$ cat src/rtl/uart_rx_if.sv
// Serial receive bus: the line in, received word plus status pulses out.
interface uart_rx_if #(
  parameter int DATA_WIDTH = 8
);
  logic                  uartBus;
  logic [DATA_WIDTH-1:0] dataOut;
  logic                  dataValid;
  logic                  frameErr;
  logic                  busy;

  modport master (output uartBus, input dataOut, dataValid, frameErr, busy);
  modport slave  (input uartBus, output dataOut, dataValid, frameErr, busy);
endinterface

$ cat src/rtl/uart_rx.sv
// UART receiver: 8N1-style framing, centre sampling, one stop bit, break-safe recovery.
module uart_rx #(
  parameter int DATA_WIDTH     = 8,
  parameter int CLOCKS_PER_BIT = 10417
) (
  input  logic     clk,
  input  logic     rst,
  uart_rx_if.slave bus
);
  localparam int CNT_W = $clog2(CLOCKS_PER_BIT);
  localparam int IDX_W = $clog2(DATA_WIDTH) + 1;
  localparam logic [CNT_W-1:0] CNT_LAST = CNT_W'(CLOCKS_PER_BIT - 1);
  localparam logic [CNT_W-1:0] CNT_HALF = CNT_W'(CLOCKS_PER_BIT / 2 - 1);
  localparam logic [CNT_W-1:0] CNT_ONE  = CNT_W'(1);
  localparam logic [IDX_W-1:0] IDX_LAST = IDX_W'(DATA_WIDTH - 1);
  localparam logic [IDX_W-1:0] IDX_ONE  = IDX_W'(1);

  typedef enum logic [2:0] {IDLE, START, DATA, STOP, RECOVER} state_e;

  state_e                state_q;
  logic [1:0]            sync_q;
  logic [CNT_W-1:0]      cnt_q;
  logic [IDX_W-1:0]      idx_q;
  logic [DATA_WIDTH-1:0] shift_q;
  logic [DATA_WIDTH-1:0] dout_q;
  logic                  valid_q;
  logic                  ferr_q;
  logic                  line;

  assign line = sync_q[1];

  always_ff @(posedge clk) begin
    if (rst) begin
      state_q <= IDLE;
      sync_q  <= 2'b11;
      cnt_q   <= '0;
      idx_q   <= '0;
      shift_q <= '0;
      dout_q  <= '0;
      valid_q <= 1'b0;
      ferr_q  <= 1'b0;
    end else begin
      sync_q  <= {sync_q[0], bus.uartBus};
      valid_q <= 1'b0;
      ferr_q  <= 1'b0;
      case (state_q)
        IDLE: if (!line) begin
          cnt_q   <= '0;
          state_q <= START;
        end
        // Half-bit check rejects short glitches before committing to a frame.
        START: if (cnt_q == CNT_HALF) begin
          cnt_q   <= '0;
          idx_q   <= '0;
          state_q <= line ? IDLE : DATA;
        end else begin
          cnt_q <= cnt_q + CNT_ONE;
        end
        DATA: if (cnt_q == CNT_LAST) begin
          shift_q[idx_q[IDX_W-2:0]] <= line;
          idx_q <= idx_q + IDX_ONE;
          cnt_q <= '0;
          if (idx_q == IDX_LAST) state_q <= STOP;
        end else begin
          cnt_q <= cnt_q + CNT_ONE;
        end
        STOP: if (cnt_q == CNT_LAST) begin
          cnt_q <= '0;
          if (line) begin
            dout_q  <= shift_q;
            valid_q <= 1'b1;
            state_q <= IDLE;
          end else begin
            ferr_q  <= 1'b1;
            state_q <= RECOVER;
          end
        end else begin
          cnt_q <= cnt_q + CNT_ONE;
        end
        // A held-low break parks here instead of re-triggering START.
        RECOVER: if (line) state_q <= IDLE;
        default: state_q <= IDLE;
      endcase
    end
  end

  assign bus.dataOut   = dout_q;
  assign bus.dataValid = valid_q;
  assign bus.frameErr  = ferr_q;
  assign bus.busy      = (state_q != IDLE);
endmodule

$ cat src/flat_wrapper.sv
// flat-port wrapper written by rule: the top's interface ports become plain ports
module uart_rx_flat 
#(
  parameter int DATA_WIDTH     = 8,
  parameter int CLOCKS_PER_BIT = 10417
)
  (clk, rst, bus_uartBus, bus_dataOut, bus_dataValid, bus_frameErr, bus_busy);
  uart_rx_if #(.DATA_WIDTH(DATA_WIDTH)) bus_i ();
  input  logic clk;
  input  logic rst;
  input wire logic [$bits(bus_i.uartBus)-1:0] bus_uartBus;
  output wire logic [$bits(bus_i.dataOut)-1:0] bus_dataOut;
  output wire logic [$bits(bus_i.dataValid)-1:0] bus_dataValid;
  output wire logic [$bits(bus_i.frameErr)-1:0] bus_frameErr;
  output wire logic [$bits(bus_i.busy)-1:0] bus_busy;
  assign bus_i.uartBus = bus_uartBus;
  assign bus_dataOut = bus_i.dataOut;
  assign bus_dataValid = bus_i.dataValid;
  assign bus_frameErr = bus_i.frameErr;
  assign bus_busy = bus_i.busy;
  uart_rx #(.DATA_WIDTH(DATA_WIDTH), .CLOCKS_PER_BIT(CLOCKS_PER_BIT)) u_core (.clk(clk), .rst(rst), .bus(bus_i));
endmodule
$ cat config.mk
export PLATFORM = asap7
export DESIGN_NAME = uart_rx_flat
export DESIGN_NICKNAME = d
export VERILOG_FILES = /design/src/rtl/uart_rx_if.sv /design/src/rtl/uart_rx.sv /design/src/flat_wrapper.sv
export SDC_FILE = /design/constraint.sdc
export NUM_CORES = 1
export LEC_CHECK = 0
export BUFFER_PORTS_ARGS = -buffer_cell BUFx2_ASAP7_75t_R
export CAP_MARGIN = 10
export CORE_ASPECT_RATIO = 1.25
export CORE_UTILIZATION = 35
export CORNER = BC
export CTS_CLUSTER_DIAMETER = 50
export DETAILED_ROUTE_END_ITERATION = 16
export HOLD_SLACK_MARGIN = 8.0
export PLACE_DENSITY = 0.55
export SETUP_SLACK_MARGIN = 50.0
export SYNTH_ARGS = -nofsm -noshare
export SYNTH_HDL_FRONTEND = slang
export SYNTH_SLANG_ARGS = --single-unit
$ cat constraint.sdc
# times in ps, capacitances in fF
create_clock -name clk -period 450 [get_ports clk]
set_input_delay 67.5 -clock clk [delete_from_list [all_inputs] [get_ports clk]]
set_output_delay 67.5 -clock clk [all_outputs]
set_load 3 [all_outputs]
# After elaboration in Yosys (flattened, before gate mapping)
# Index checks and enable logic that the tools add are counted.
# totals
in_bits,3
reg_bits,41
out_inout_bits,11
# classes
add_sub_neg,2
n_lt_le_gt_ge,2
eq_ne,13
bitwise_logic,2
reduce_logical,12
mux,21
# op_table
op,count
two-way mux 14 bit,3
one-hot mux 14 bit (3 select lines),1
two-way mux 3 bit,7
one-hot mux 3 bit (5 select lines),1
"adder 14 x 1 -> 14 bit, second input constant",1
"== test 14 x 13 -> 1 bit, second input constant",1
"== test 14 bit, second input constant",1
"!= test 2 x 1 -> 1 bit, second input constant",5
bitwise mux 8 bit,1
two-way mux 4 bit,2
one-hot mux 4 bit (2 select lines),1
"== test 3 x 2 -> 1 bit, second input constant",2
AND reduction 3 bit,2
AND reduction 6 bit,1
nonzero test 3 bit,2
"adder 4 x 1 -> 4 bit, second input constant",1
"== test 4 x 3 -> 1 bit, second input constant",1
"less-than comparator 3 x 4 -> 1 bit, second input constant",1
AND reduction 2 bit,2
demux 1 bit (select 3 bit),1
"== test 3 x 1 -> 1 bit, second input constant",1
"== test 3 bit, second input constant",1
">= comparator 3 x 1 -> 1 bit, second input constant",1
logical NOT 3 bit,1
other kinds (8),11

# Longest topological paths before layout
# Gate-level depths: netlist of run 1.
# depth
word_depth,5
ltp_mapped,8
ltp_nobuf,5

# Least setup slack after synthesis of run 1
# OpenSTA, ideal clock, no wires.
# synth_path
path_kind,register -> register
start,register u_core.cnt_q[7]
end,register u_core.dout_q[5] (netlist: u_core.bus.dataOut[5])
setup_time_ps,15.2
setup_slack_ps,240.3
t_arrival_ps,194.5
period_less_slack_ps,209.7
n_path_buf,3
required_ps,434.8
stages_incl_launch_ff,9
cell_sequence,DFFHQNx1 BUFx6f OR2x2 OR5x1 OR4x2 BUFx6f BUFx6f NAND2x1 OA211x2
# synth_via
elab_chain_cells,2
# synth_rtl
item,line_no,rtl
"start, declared",uart_rx.sv:22,logic [CNT_W-1:0] cnt_q;
"start signal, assigned",uart_rx.sv:57,cnt_q <= cnt_q + CNT_ONE;
"start signal, assigned",uart_rx.sv:65,cnt_q <= cnt_q + CNT_ONE;
"start signal, assigned",uart_rx.sv:78,cnt_q <= cnt_q + CNT_ONE;
== test 14 bit,uart_rx.sv:67,STOP: if (cnt_q == CNT_LAST) begin
AND reduction 3 bit (no line),n/a,
"end signal, assigned",uart_rx.sv:70,dout_q <= shift_q;
"end, declared",uart_rx.sv:25,logic [DATA_WIDTH-1:0] dout_q;
# No other way between the ends.
# A chain may end at the register's enable or synchronous reset.

# Worst setup path in the final report of run 1
# layout_path
start,register u_core.sync_q[1]
end,register u_core.cnt_q[13]
# layout_via
elab_chain_cells,2
# layout_rtl
item,line_no,rtl
"start, declared",uart_rx.sv:21,logic [1:0] sync_q;
"start signal, assigned",uart_rx.sv:43,"sync_q <= {sync_q[0], bus.uartBus};"
!= test 2 bit (no line),n/a,
AND reduction 2 bit (no line),n/a,
# No other way between the ends.

==> impl_metrics.yaml, run 1 <==
floorplanning:
  boundaryPins: 14
  rows: 38
  start_util_pct: 36.0
  die_y_um: 12.5
  die_area_sq_um: 129
  dieWidth_um: 10.4
  core-area_sq_um: 85.3
setup_path:
  worstPathCellList: "INVx1 > AO21x1 > OR5x1 > XNOR2x2 > AND2x2"
  crit_type: "reg -> reg"
  worst-path-max-fanout: 13
  cpMaxStageDelayCell: "DFFHQNx1"
  critPathBufInv: 1
  cp-start-kind: "flip-flop"
  cpLargestDelayFamily: "flip-flops"
  arrival_ps: 268
  critical_path.endpoint_type: "flip-flop"
  crit_required_ps: 484
  slowest_delay_ps: 69
placement:
  routabilityCongestion: 0.522
  dp_hpwl_um: 367
  preCtsSetupSlack_ps: 203
  numPortBuffers: 13
worst_hold_path:
  hold_class: "reg -> reg"
clock_network:
  postCtsSetupRepairBufs: 0
  path_clk_slew_ps: 28
  cts_tree: "done"
  hold_buffers: 0
  max-clock-path-buffers: 2
  cts_buffers: 5
  clockRootBuffer: "BUFx2"
  clkSinkCount: 41
  clk_latency_ps: 41
  htree_levels: 2
  cts_resized: 0
timing:
  fin_crit_ps: 234
  fmax_mhz: 4270
  rsz0062_at_grt: "no"
  slew_violations: 0
  worstMarginPinSlew_ps: 98.7
  fin_ws_ps: 216
  period_share_pct: 52.1
  setup_tns_ps: 0
  fin_worst_skew_ps: 4.56
  hold_viol: 0
  whs_ps: 31.8
  final-setup-viol-count: 0
  max_slew_margin_pct: 69.2
detailed_routing:
  drc: 0
  vias_per_cell: 6.18
  first_pass_iters: 3
  drt_wl_total_um: 500
  vias: 2020
  wl_m3_um: 260
  antenna_left: 0
  wl_per_cell_um: 1.53
  drt_iter0_drc: 82
  wl_m2_um: 206
  wl_m4_um: 22
final_layout:
  seqCellArea_sq_um: 12.0
  finalNetCount: 253
  n_antenna_cell: 0
  synthToLayoutAreaGrowth_pct: 10.4
  fin_util_pct: 39.7
  fill_cells: 423
  drive_gt1_share_pct: 30.3
  multi_input_area_sq_um: 16.0
synth:
  ys_top_cells_by_count: "41 x DFFHQNx1, 34 x INVx1, 22 x NAND2x1"
  ys_ff_latch: 41
  ys.flop_type: "DFFHQNx1"
  syn_avg_cell_area_sq_um: 0.126
  ys_types: 31
  yosysSeqAreaShare_pct: 39.0
  yosysMostFrequentCell: "DFFHQNx1"
  synth_top_area_share_pct: 39.0
  ys_async_sr_fraction_pct: 0
  synth.area.top_cells: "DFFHQNx1 39%, OA211x2 6.8%, NAND2x1 6.3%"
  synthCells: 244
  syn_area_sq_um: 30.7
  yosysTopAreaCell: "DFFHQNx1"
  syn-num-nets: 247
  yosysWarnings: 1
flow_run:
  max_cap_violations: 0
power:
  seqPwrFrac_pct: 44.8
  switching_power_mw: 0.0984
  swShare_pct: 27.9
  p_comb_share_pct: 20.1
  clkPwrFrac_pct: 35.1
  p_int_mw: 0.254
  leakagePower_nw: 21.0
  power_density_mw_per_mm2: 10400
  peakVddDrop_uv: 3130
grt:
  grt_pass1_vias: 1904
  grt_use_total_pct: 4.97
  grt-ovfl-total: 0
  grt_max_degree: 23
  grt_pass1_wl_um: 842
status:
  status: "finished clean"
sequential cells by signal, indices dropped and copies added (netlist names):
name and flops:
u_core.cnt_q 14, u_core.bus.dataOut 8, u_core.bus.dataValid 1, u_core.sync_q 2, u_core.idx_q 4, u_core.bus.frameErr 1
u_core.shift_q 8, u_core.state_q 3
per-stage QoR:
step / instances / cell area, sq um / power, mW
floorplan: 244 / 30.7 / 0.229
global placement: 319 / 32.6 / 0.235
detailed placement: 319 / 32.6 / 0.235
CTS: 327 / 33.9 / 0.354
global route: 327 / 33.9 / 0.362
finish: 327 / 33.9 / 0.353
cells in the final DEF, fill, tap and decap left out:
cell / synthesis / layout
AOI22x1: 1 / 1
OR4x2: 1 / 1
NOR2x1: 7 / 7
AND4x1: 3 / 3
NAND3x1: 1 / 1
NAND2x1: 22 / 22
AND2x2: 12 / 12
AOI21x1: 2 / 2
OR5x1: 6 / 6
XOR2x2: 3 / 3
OA31x2: 1 / 1
AO21x2: 1 / 1
NOR3x1: 2 / 2
OR4x1: 8 / 8
DFFHQNx1: 41 / 41
INVx1: 34 / 34
AOI211x1: 3 / 3
OR2x2: 12 / 12
OA21x2: 4 / 4
AND3x1: 19 / 19
AO221x2: 1 / 1
OA211x2: 18 / 18
BUFx12: 0 / 2
OAI21x1: 7 / 7
OR3x1: 9 / 9
AO21x1: 7 / 7
BUFx24: 0 / 1
BUFx2: 10 / 18
XNOR2x2: 2 / 2
AND5x1: 2 / 2
AO32x1: 1 / 1
area by class of cell:
type | instances | area share, %
Clock buffer | 8 | 3.75
Inverter | 34 | 4.39
Multi-Input combinational cell | 155 | 47.2
Sequential cell | 41 | 35.3
Tap cell | 76 | 6.55
Timing Repair Buffer | 13 | 2.80
routing by layer:
layer / GRT usage [%] / share of wire, %
M3: 10.9 / 52
M7: 0 / 0
M2: 9.92 / 41
M4: 1.64 / 4.4
M6: 0 / 0
M5: 1.58 / 2.2
cells by family after synthesis:
family	Yosys count	share of synthesized area [%]
compound gates	46	17.7
xor+xnor	5	2.61
buf+inv	48	8.94
simple gates	104	31.7
flops	41	39.0
path summary, 6_finish.rpt:
check              startpoint                to  slack [ps]  depth (start not counted)
max          u_core.sync_q[1]  u_core.cnt_q[13]         216                          5
min          u_core.sync_q[0]  u_core.sync_q[1]          32                          1
max reg2reg  u_core.sync_q[1]  u_core.cnt_q[13]         216                          5
min reg2reg  u_core.sync_q[0]  u_core.sync_q[1]          32                          1
power by group through the flow:
stage               Sequential, mW  Clock (mW)  Combinational [mW]
floorplan                    0.158           0              0.0713
global placement             0.164           0              0.0713
detailed placement           0.164           0              0.0712
CTS                          0.158       0.125              0.0713
global route                 0.159       0.128              0.0746
finish                       0.158       0.124              0.0709
No activity file was read; power rests on OpenSTA's default activity.
==> run 2: changes to the inputs <==
- clock period: 450 -> 220 ps (I/O delays scaled with it)
==> impl_metrics.yaml, run 2 (synthesized netlist as in run 1, its figures left out) <==
power:
  peakVddDrop_uv: 5200
  leakagePower_nw: 27.0
  power_density_mw_per_mm2: 20600
timing:
  hold_viol: 0
  slew_violations: 0
  fmax_mhz: 5030
  rsz0062_at_grt: "yes"
  final-setup-viol-count: 0
  period_share_pct: 90.3
  setup_tns_ps: 0
  fin_crit_ps: 199
  max_slew_margin_pct: 85.8
  worstMarginPinSlew_ps: 45.4
  fin_worst_skew_ps: 3.26
setup_path:
  critPathBufInv: 1
  crit_type: "reg -> reg"
  worstPathCellList: "OR2x2 > OR5x1 > OR4x2 > BUFx6f > NAND2x1 > OA211x2"
  critical_path.endpoint_type: "flip-flop"
  reg2reg_depth: 6
  worst-path-max-fanout: 16
  cp-start-kind: "flip-flop"
  crit_required_ps: 253
  r2r_setup_slack_ps: 21
  cpLargestDelayFamily: "simple AND/OR/NAND/NOR gates"
  slowest_delay_ps: 48
  worstSetupPathDepth: 6
  cpMaxStageDelayCell: "DFFHQNx1"
  arrival_ps: 232
detailed_routing:
  wl_m4_um: 22
  vias: 2138
  highest_layer: "M5"
  drt_iter0_drc: 21
  antenna_left: 0
  first_pass_iters: 2
  wl_m3_um: 301
  wl_m2_um: 209
  drt_wl_total_um: 544
  drc: 0
  wl_per_cell_um: 1.50
  vias_per_cell: 5.89
floorplanning:
  rows: 38
  boundaryPins: 14
  die_area_sq_um: 129
  start_util_pct: 36.0
  core-area_sq_um: 85.3
  die_y_um: 12.5
  dieWidth_um: 10.4
grt:
  grt_use_total_pct: 5.42
  grt_pass1_vias: 2046
  grt_pass1_wl_um: 912
  grt-ovfl-total: 0
  grt_max_degree: 18
clock_network:
  path_clk_slew_ps: 31
  cts_buffers: 5
  htree_levels: 2
  clkSinkCount: 41
  clk_latency_ps: 40
  cts_tree: "done"
  max-clock-path-buffers: 2
  clockRootBuffer: "BUFx2"
placement:
  dp_hpwl_um: 388
  routabilityCongestion: 0.545
  dpl_cell_area_sq_um: 34.7
  dp_cells: 337
  numPortBuffers: 13
final_layout:
  finalNetCount: 289
  final_cell_count_no_fill: 363
  largest_register: "u_core.cnt_q"
  fill_cells: 452
  largest_register_ffs: 14
  synthToLayoutAreaGrowth_pct: 24.3
  drive_gt1_share_pct: 43.6
  n_antenna_cell: 0
  final_cell_mix: "35 x DFFHQNx1, 34 x INVx1, 32 x BUFx3, 22 x NAND2x1"
  final_area_sq_um: 38.1
  final_common_cell: "DFFHQNx1"
status:
  status: "finished clean"
worst_hold_path:
  whs_path_depth: 2
  hold_class: "in -> reg"
flow_run:
  max_cap_violations: 0
run 2: report_power, final:
| group | internal [mW] | switching (mW) | leakage [nW] |
|---|---|---|---|
| combinational | 0.113 | 0.101 | 18.9 |
| sequential | 0.302 | 0.0146 | 6.96 |
| clock | 0.153 | 0.101 | 1.13 |
| total | 0.568 | 0.217 | 27.0 |
run 2: final timing paths:
kind	start	end
max	u_core.cnt_q[4]	u_core.bus.dataOut[3]
min	rst	u_core.shift_q[3]
max reg2reg	u_core.cnt_q[4]	u_core.bus.dataOut[3]
min reg2reg	u_core.sync_q[0]	u_core.sync_q[1]
run 2: routing by layer:
metal	global-route usage, %	vias up
M1	-	919
M2	10.3	1165
M3	12.6	43
M4	1.70	11
M5	1.48	0
M6	0	0
M7	0	-
run 2: cell type report:
cell class / instances / area, sq um / area share (%)
repair buffers: 49 / 4.33 / 11.4
well taps: 76 / 2.22 / 5.81
inverters: 34 / 1.49 / 3.90
flip-flops and latches: 41 / 12.0 / 31.6
clock buffers: 8 / 1.27 / 3.33
multi-input cells: 155 / 16.8 / 44.0
run 2: stage by stage:
step                setup WS [ps]  util [%]  hold slack, ps  total power [mW]
finish                       21.3      44.7            10.5             0.785
global route                 16.8      44.7            11.2             0.804
CTS                          22.7      44.1            10.4             0.778
detailed placement           12.2      40.7            31.6             0.500
global placement             12.4      40.7            31.7             0.502
floorplan                    10.6         -            30.4             0.482
run 2: repair_timing:
action                                  in CTS  in global routing
pin swaps                                   17                  6
hold buffers                                 1                  0
hold endpoints to repair                     1                  0
gates cloned                                 0                  0
endpoints found under the setup margin      38                 38
setup buffers                               12                  5
resized for setup                           14                  1
run 2: worst reg2reg max path, delay by kind of cell, from the launching register on:
kind	cells	stage delay [ps]
AND/OR/NAND/NOR	4	106
buffers and inverters	1	17
flip-flops	1	48
AO/OA/AOI/OAI	1	20
==> run 3: changes to the inputs <==
- ABC_AREA: not set -> 1
- PLACE_DENSITY: 0.55 -> 0.54
==> impl_metrics.yaml, run 3 <==
final_layout:
  finalNetCount: 410
  final_cell_mix: "42 x BUFx3, 37 x INVx1, 36 x NAND2x1, 29 x NOR2x2, 28 x NOR2x1"
  final_common_cell: "BUFx3"
  largest_register: "u_core.cnt_q"
  final_area_sq_um: 55.5
  largest_register_ffs: 14
  n_antenna_cell: 0
  fin_util_pct: 44.5
  final_cell_count_no_fill: 500
  drive_gt1_share_pct: 47.5
  synthToLayoutAreaGrowth_pct: 24.3
timing:
  period_share_pct: 84.6
  hold_viol: 0
  fin_worst_skew_ps: 3.97
  setup_tns_ps: 0
  final-setup-viol-count: 0
  fmax_mhz: 5370
  max_slew_margin_pct: 83.9
  fin_crit_ps: 186
  rsz0062_at_grt: "yes"
  slew_violations: 0
  worstMarginPinSlew_ps: 51.4
clock_network:
  clockRootBuffer: "BUFx4"
  path_clk_slew_ps: 22
  cts_tree: "done"
  cts_buffers: 5
  clkSinkCount: 41
  clk_latency_ps: 44
  max-clock-path-buffers: 2
  htree_levels: 2
detailed_routing:
  vias: 2773
  wl_m2_um: 284
  antenna_left: 0
  wl_m4_um: 29
  first_pass_iters: 3
  wl_per_cell_um: 1.55
  vias_per_cell: 5.55
  drt_wl_total_um: 776
  wl_m3_um: 447
  drc: 0
  highest_layer: "M5"
  drt_iter0_drc: 25
floorplanning:
  boundaryPins: 14
  rows: 46
  die_area_sq_um: 177
  start_util_pct: 35.8
  die_y_um: 14.6
  dieWidth_um: 12.1
  core-area_sq_um: 125
synth:
  ys_ff_latch: 41
  yosysTopAreaCell: "DFFHQNx1"
  syn_avg_cell_area_sq_um: 0.128
  ys.flop_type: "DFFHQNx1"
  synth.area.top_cells: "DFFHQNx1 27%, NAND2x1 7.8%, NOR2x1 7.8%"
  synth_top_area_share_pct: 26.8
  ys_top_cells_by_count: "45 x INVx1, 41 x DFFHQNx1, 40 x NAND2x1, 40 x NOR2x1, 25 x AOI21x1"
  yosysWarnings: 1
  yosysMostFrequentCell: "INVx1"
  syn-num-nets: 352
  syn_area_sq_um: 44.6
  synthCells: 349
  ys_types: 32
  yosysSeqAreaShare_pct: 26.8
  ys_async_sr_fraction_pct: 0
setup_path:
  worst-path-max-fanout: 5
  arrival_ps: 227
  cp-start-kind: "flip-flop"
  crit_type: "reg -> reg"
  crit_required_ps: 261
  critical_path.endpoint_type: "flip-flop"
grt:
  grt_pass1_vias: 2765
  grt_pass1_wl_um: 1310
  grt_max_degree: 14
  grt_use_total_pct: 5.77
  grt-ovfl-total: 0
power:
  leakagePower_nw: 38.5
  switching_power_mw: 0.346
  p_int_mw: 0.578
  seqPwrFrac_pct: 34.0
  total_power_mw: 0.924
  clkPwrFrac_pct: 25.0
  p_comb_share_pct: 40.9
  peakVddDrop_uv: 4030
  power_density_mw_per_mm2: 16600
  swShare_pct: 37.4
placement:
  dp_cells: 449
  numPortBuffers: 13
  dpl_cell_area_sq_um: 47.9
  dp_hpwl_um: 594
  routabilityCongestion: 0.538
worst_hold_path:
  hold_class: "in -> reg"
status:
  status: "finished clean"
flow_run:
  max_cap_violations: 0
==> run 3: cell count changes after synthesis, moves of 17 or more <==
cell / before / now
AOI21x1: 2 / 25
NOR2x1: 7 / 40
NAND3x1: 1 / 18
NAND2x1: 22 / 40
OA211x2: 18 / 0
NOR2x2: 0 / 17
==> run 3: cell type report <==
type                       instances  area, sq um
tap                               92         2.68
inverter                          52         2.67
timing repair buffer              70         6.87
sequential                        41         12.2
clock buffer                       7         1.06
fill                             633         69.2
clock inverter                     1       0.0729
multi-input combinational        237         30.0
==> run 3: worst paths after layout <==
path              slack [ps]              from                end  depth (start not counted)
hold reg to reg           32  u_core.sync_q[0]   u_core.sync_q[1]                          1
setup reg to reg          34  u_core.cnt_q[11]  u_core.state_q[0]                          9
hold / removal            10               rst    u_core.idx_q[2]                          2
setup / recovery          34  u_core.cnt_q[11]  u_core.state_q[0]                          9
==> run 3: kinds of logic (layout without fill, tap and decap cells) <==
logic type,Yosys count,count (layout),share of synthesized area [%]
compound gates,63,63,16.6
xor+xnor,5,5,1.80
buf+inv,71,130,10.8
flops,41,41,26.8
simple gates,169,169,44.1
==> run 3: power groups by stage <==
stage	Clock [mW]	Combinational (mW)	Sequential (mW)
2_1_floorplan	0	0.262	0.312
4_1_cts	0.236	0.328	0.312
3_3_place_gp	0	0.272	0.322
3_5_place_dp	0	0.273	0.322
6_report	0.231	0.378	0.315
5_1_grt	0.245	0.393	0.315
==> run 3: metrics by stage <==
stage	worst slack [ps]	hold slack (ps)
after floorplan	35.2	30.4
after global placement	19.6	32.9
after detailed placement	17.6	32.5
after CTS	34.3	9.35
after global routing	27.7	10.5
final	33.8	10.0
==> run 3: critical path, cell delays in order, from the launching register on <==
cell      delay, ps
DFFHQNx1         50
BUFx3            22
NOR2x1            9
NAND2x1          15
NOR2x1           18
AOI21x1          15
NOR2x2           12
BUFx6f           19
NAND3x1          12
AOI21x1           8
==> run 3: layer usage <==
| metal | up-vias | track usage, % |
|---|---|---|
| M2 | 1506 | 11.6 |
| M5 | 0 | 1.38 |
| M6 | 0 | 0 |
| M7 | - | 0 |
| M1 | 1199 | - |
| M4 | 11 | 1.16 |
| M3 | 57 | 13.5 |
==> run 3: what timing repair did <==
action	CTS	global route
hold buffers	1	0
setup buffers	30	10
gates cloned	2	0
endpoints found under the hold margin	1	0
resized for setup	34	13
endpoints found under the setup margin	37	38
pin swaps	21	15
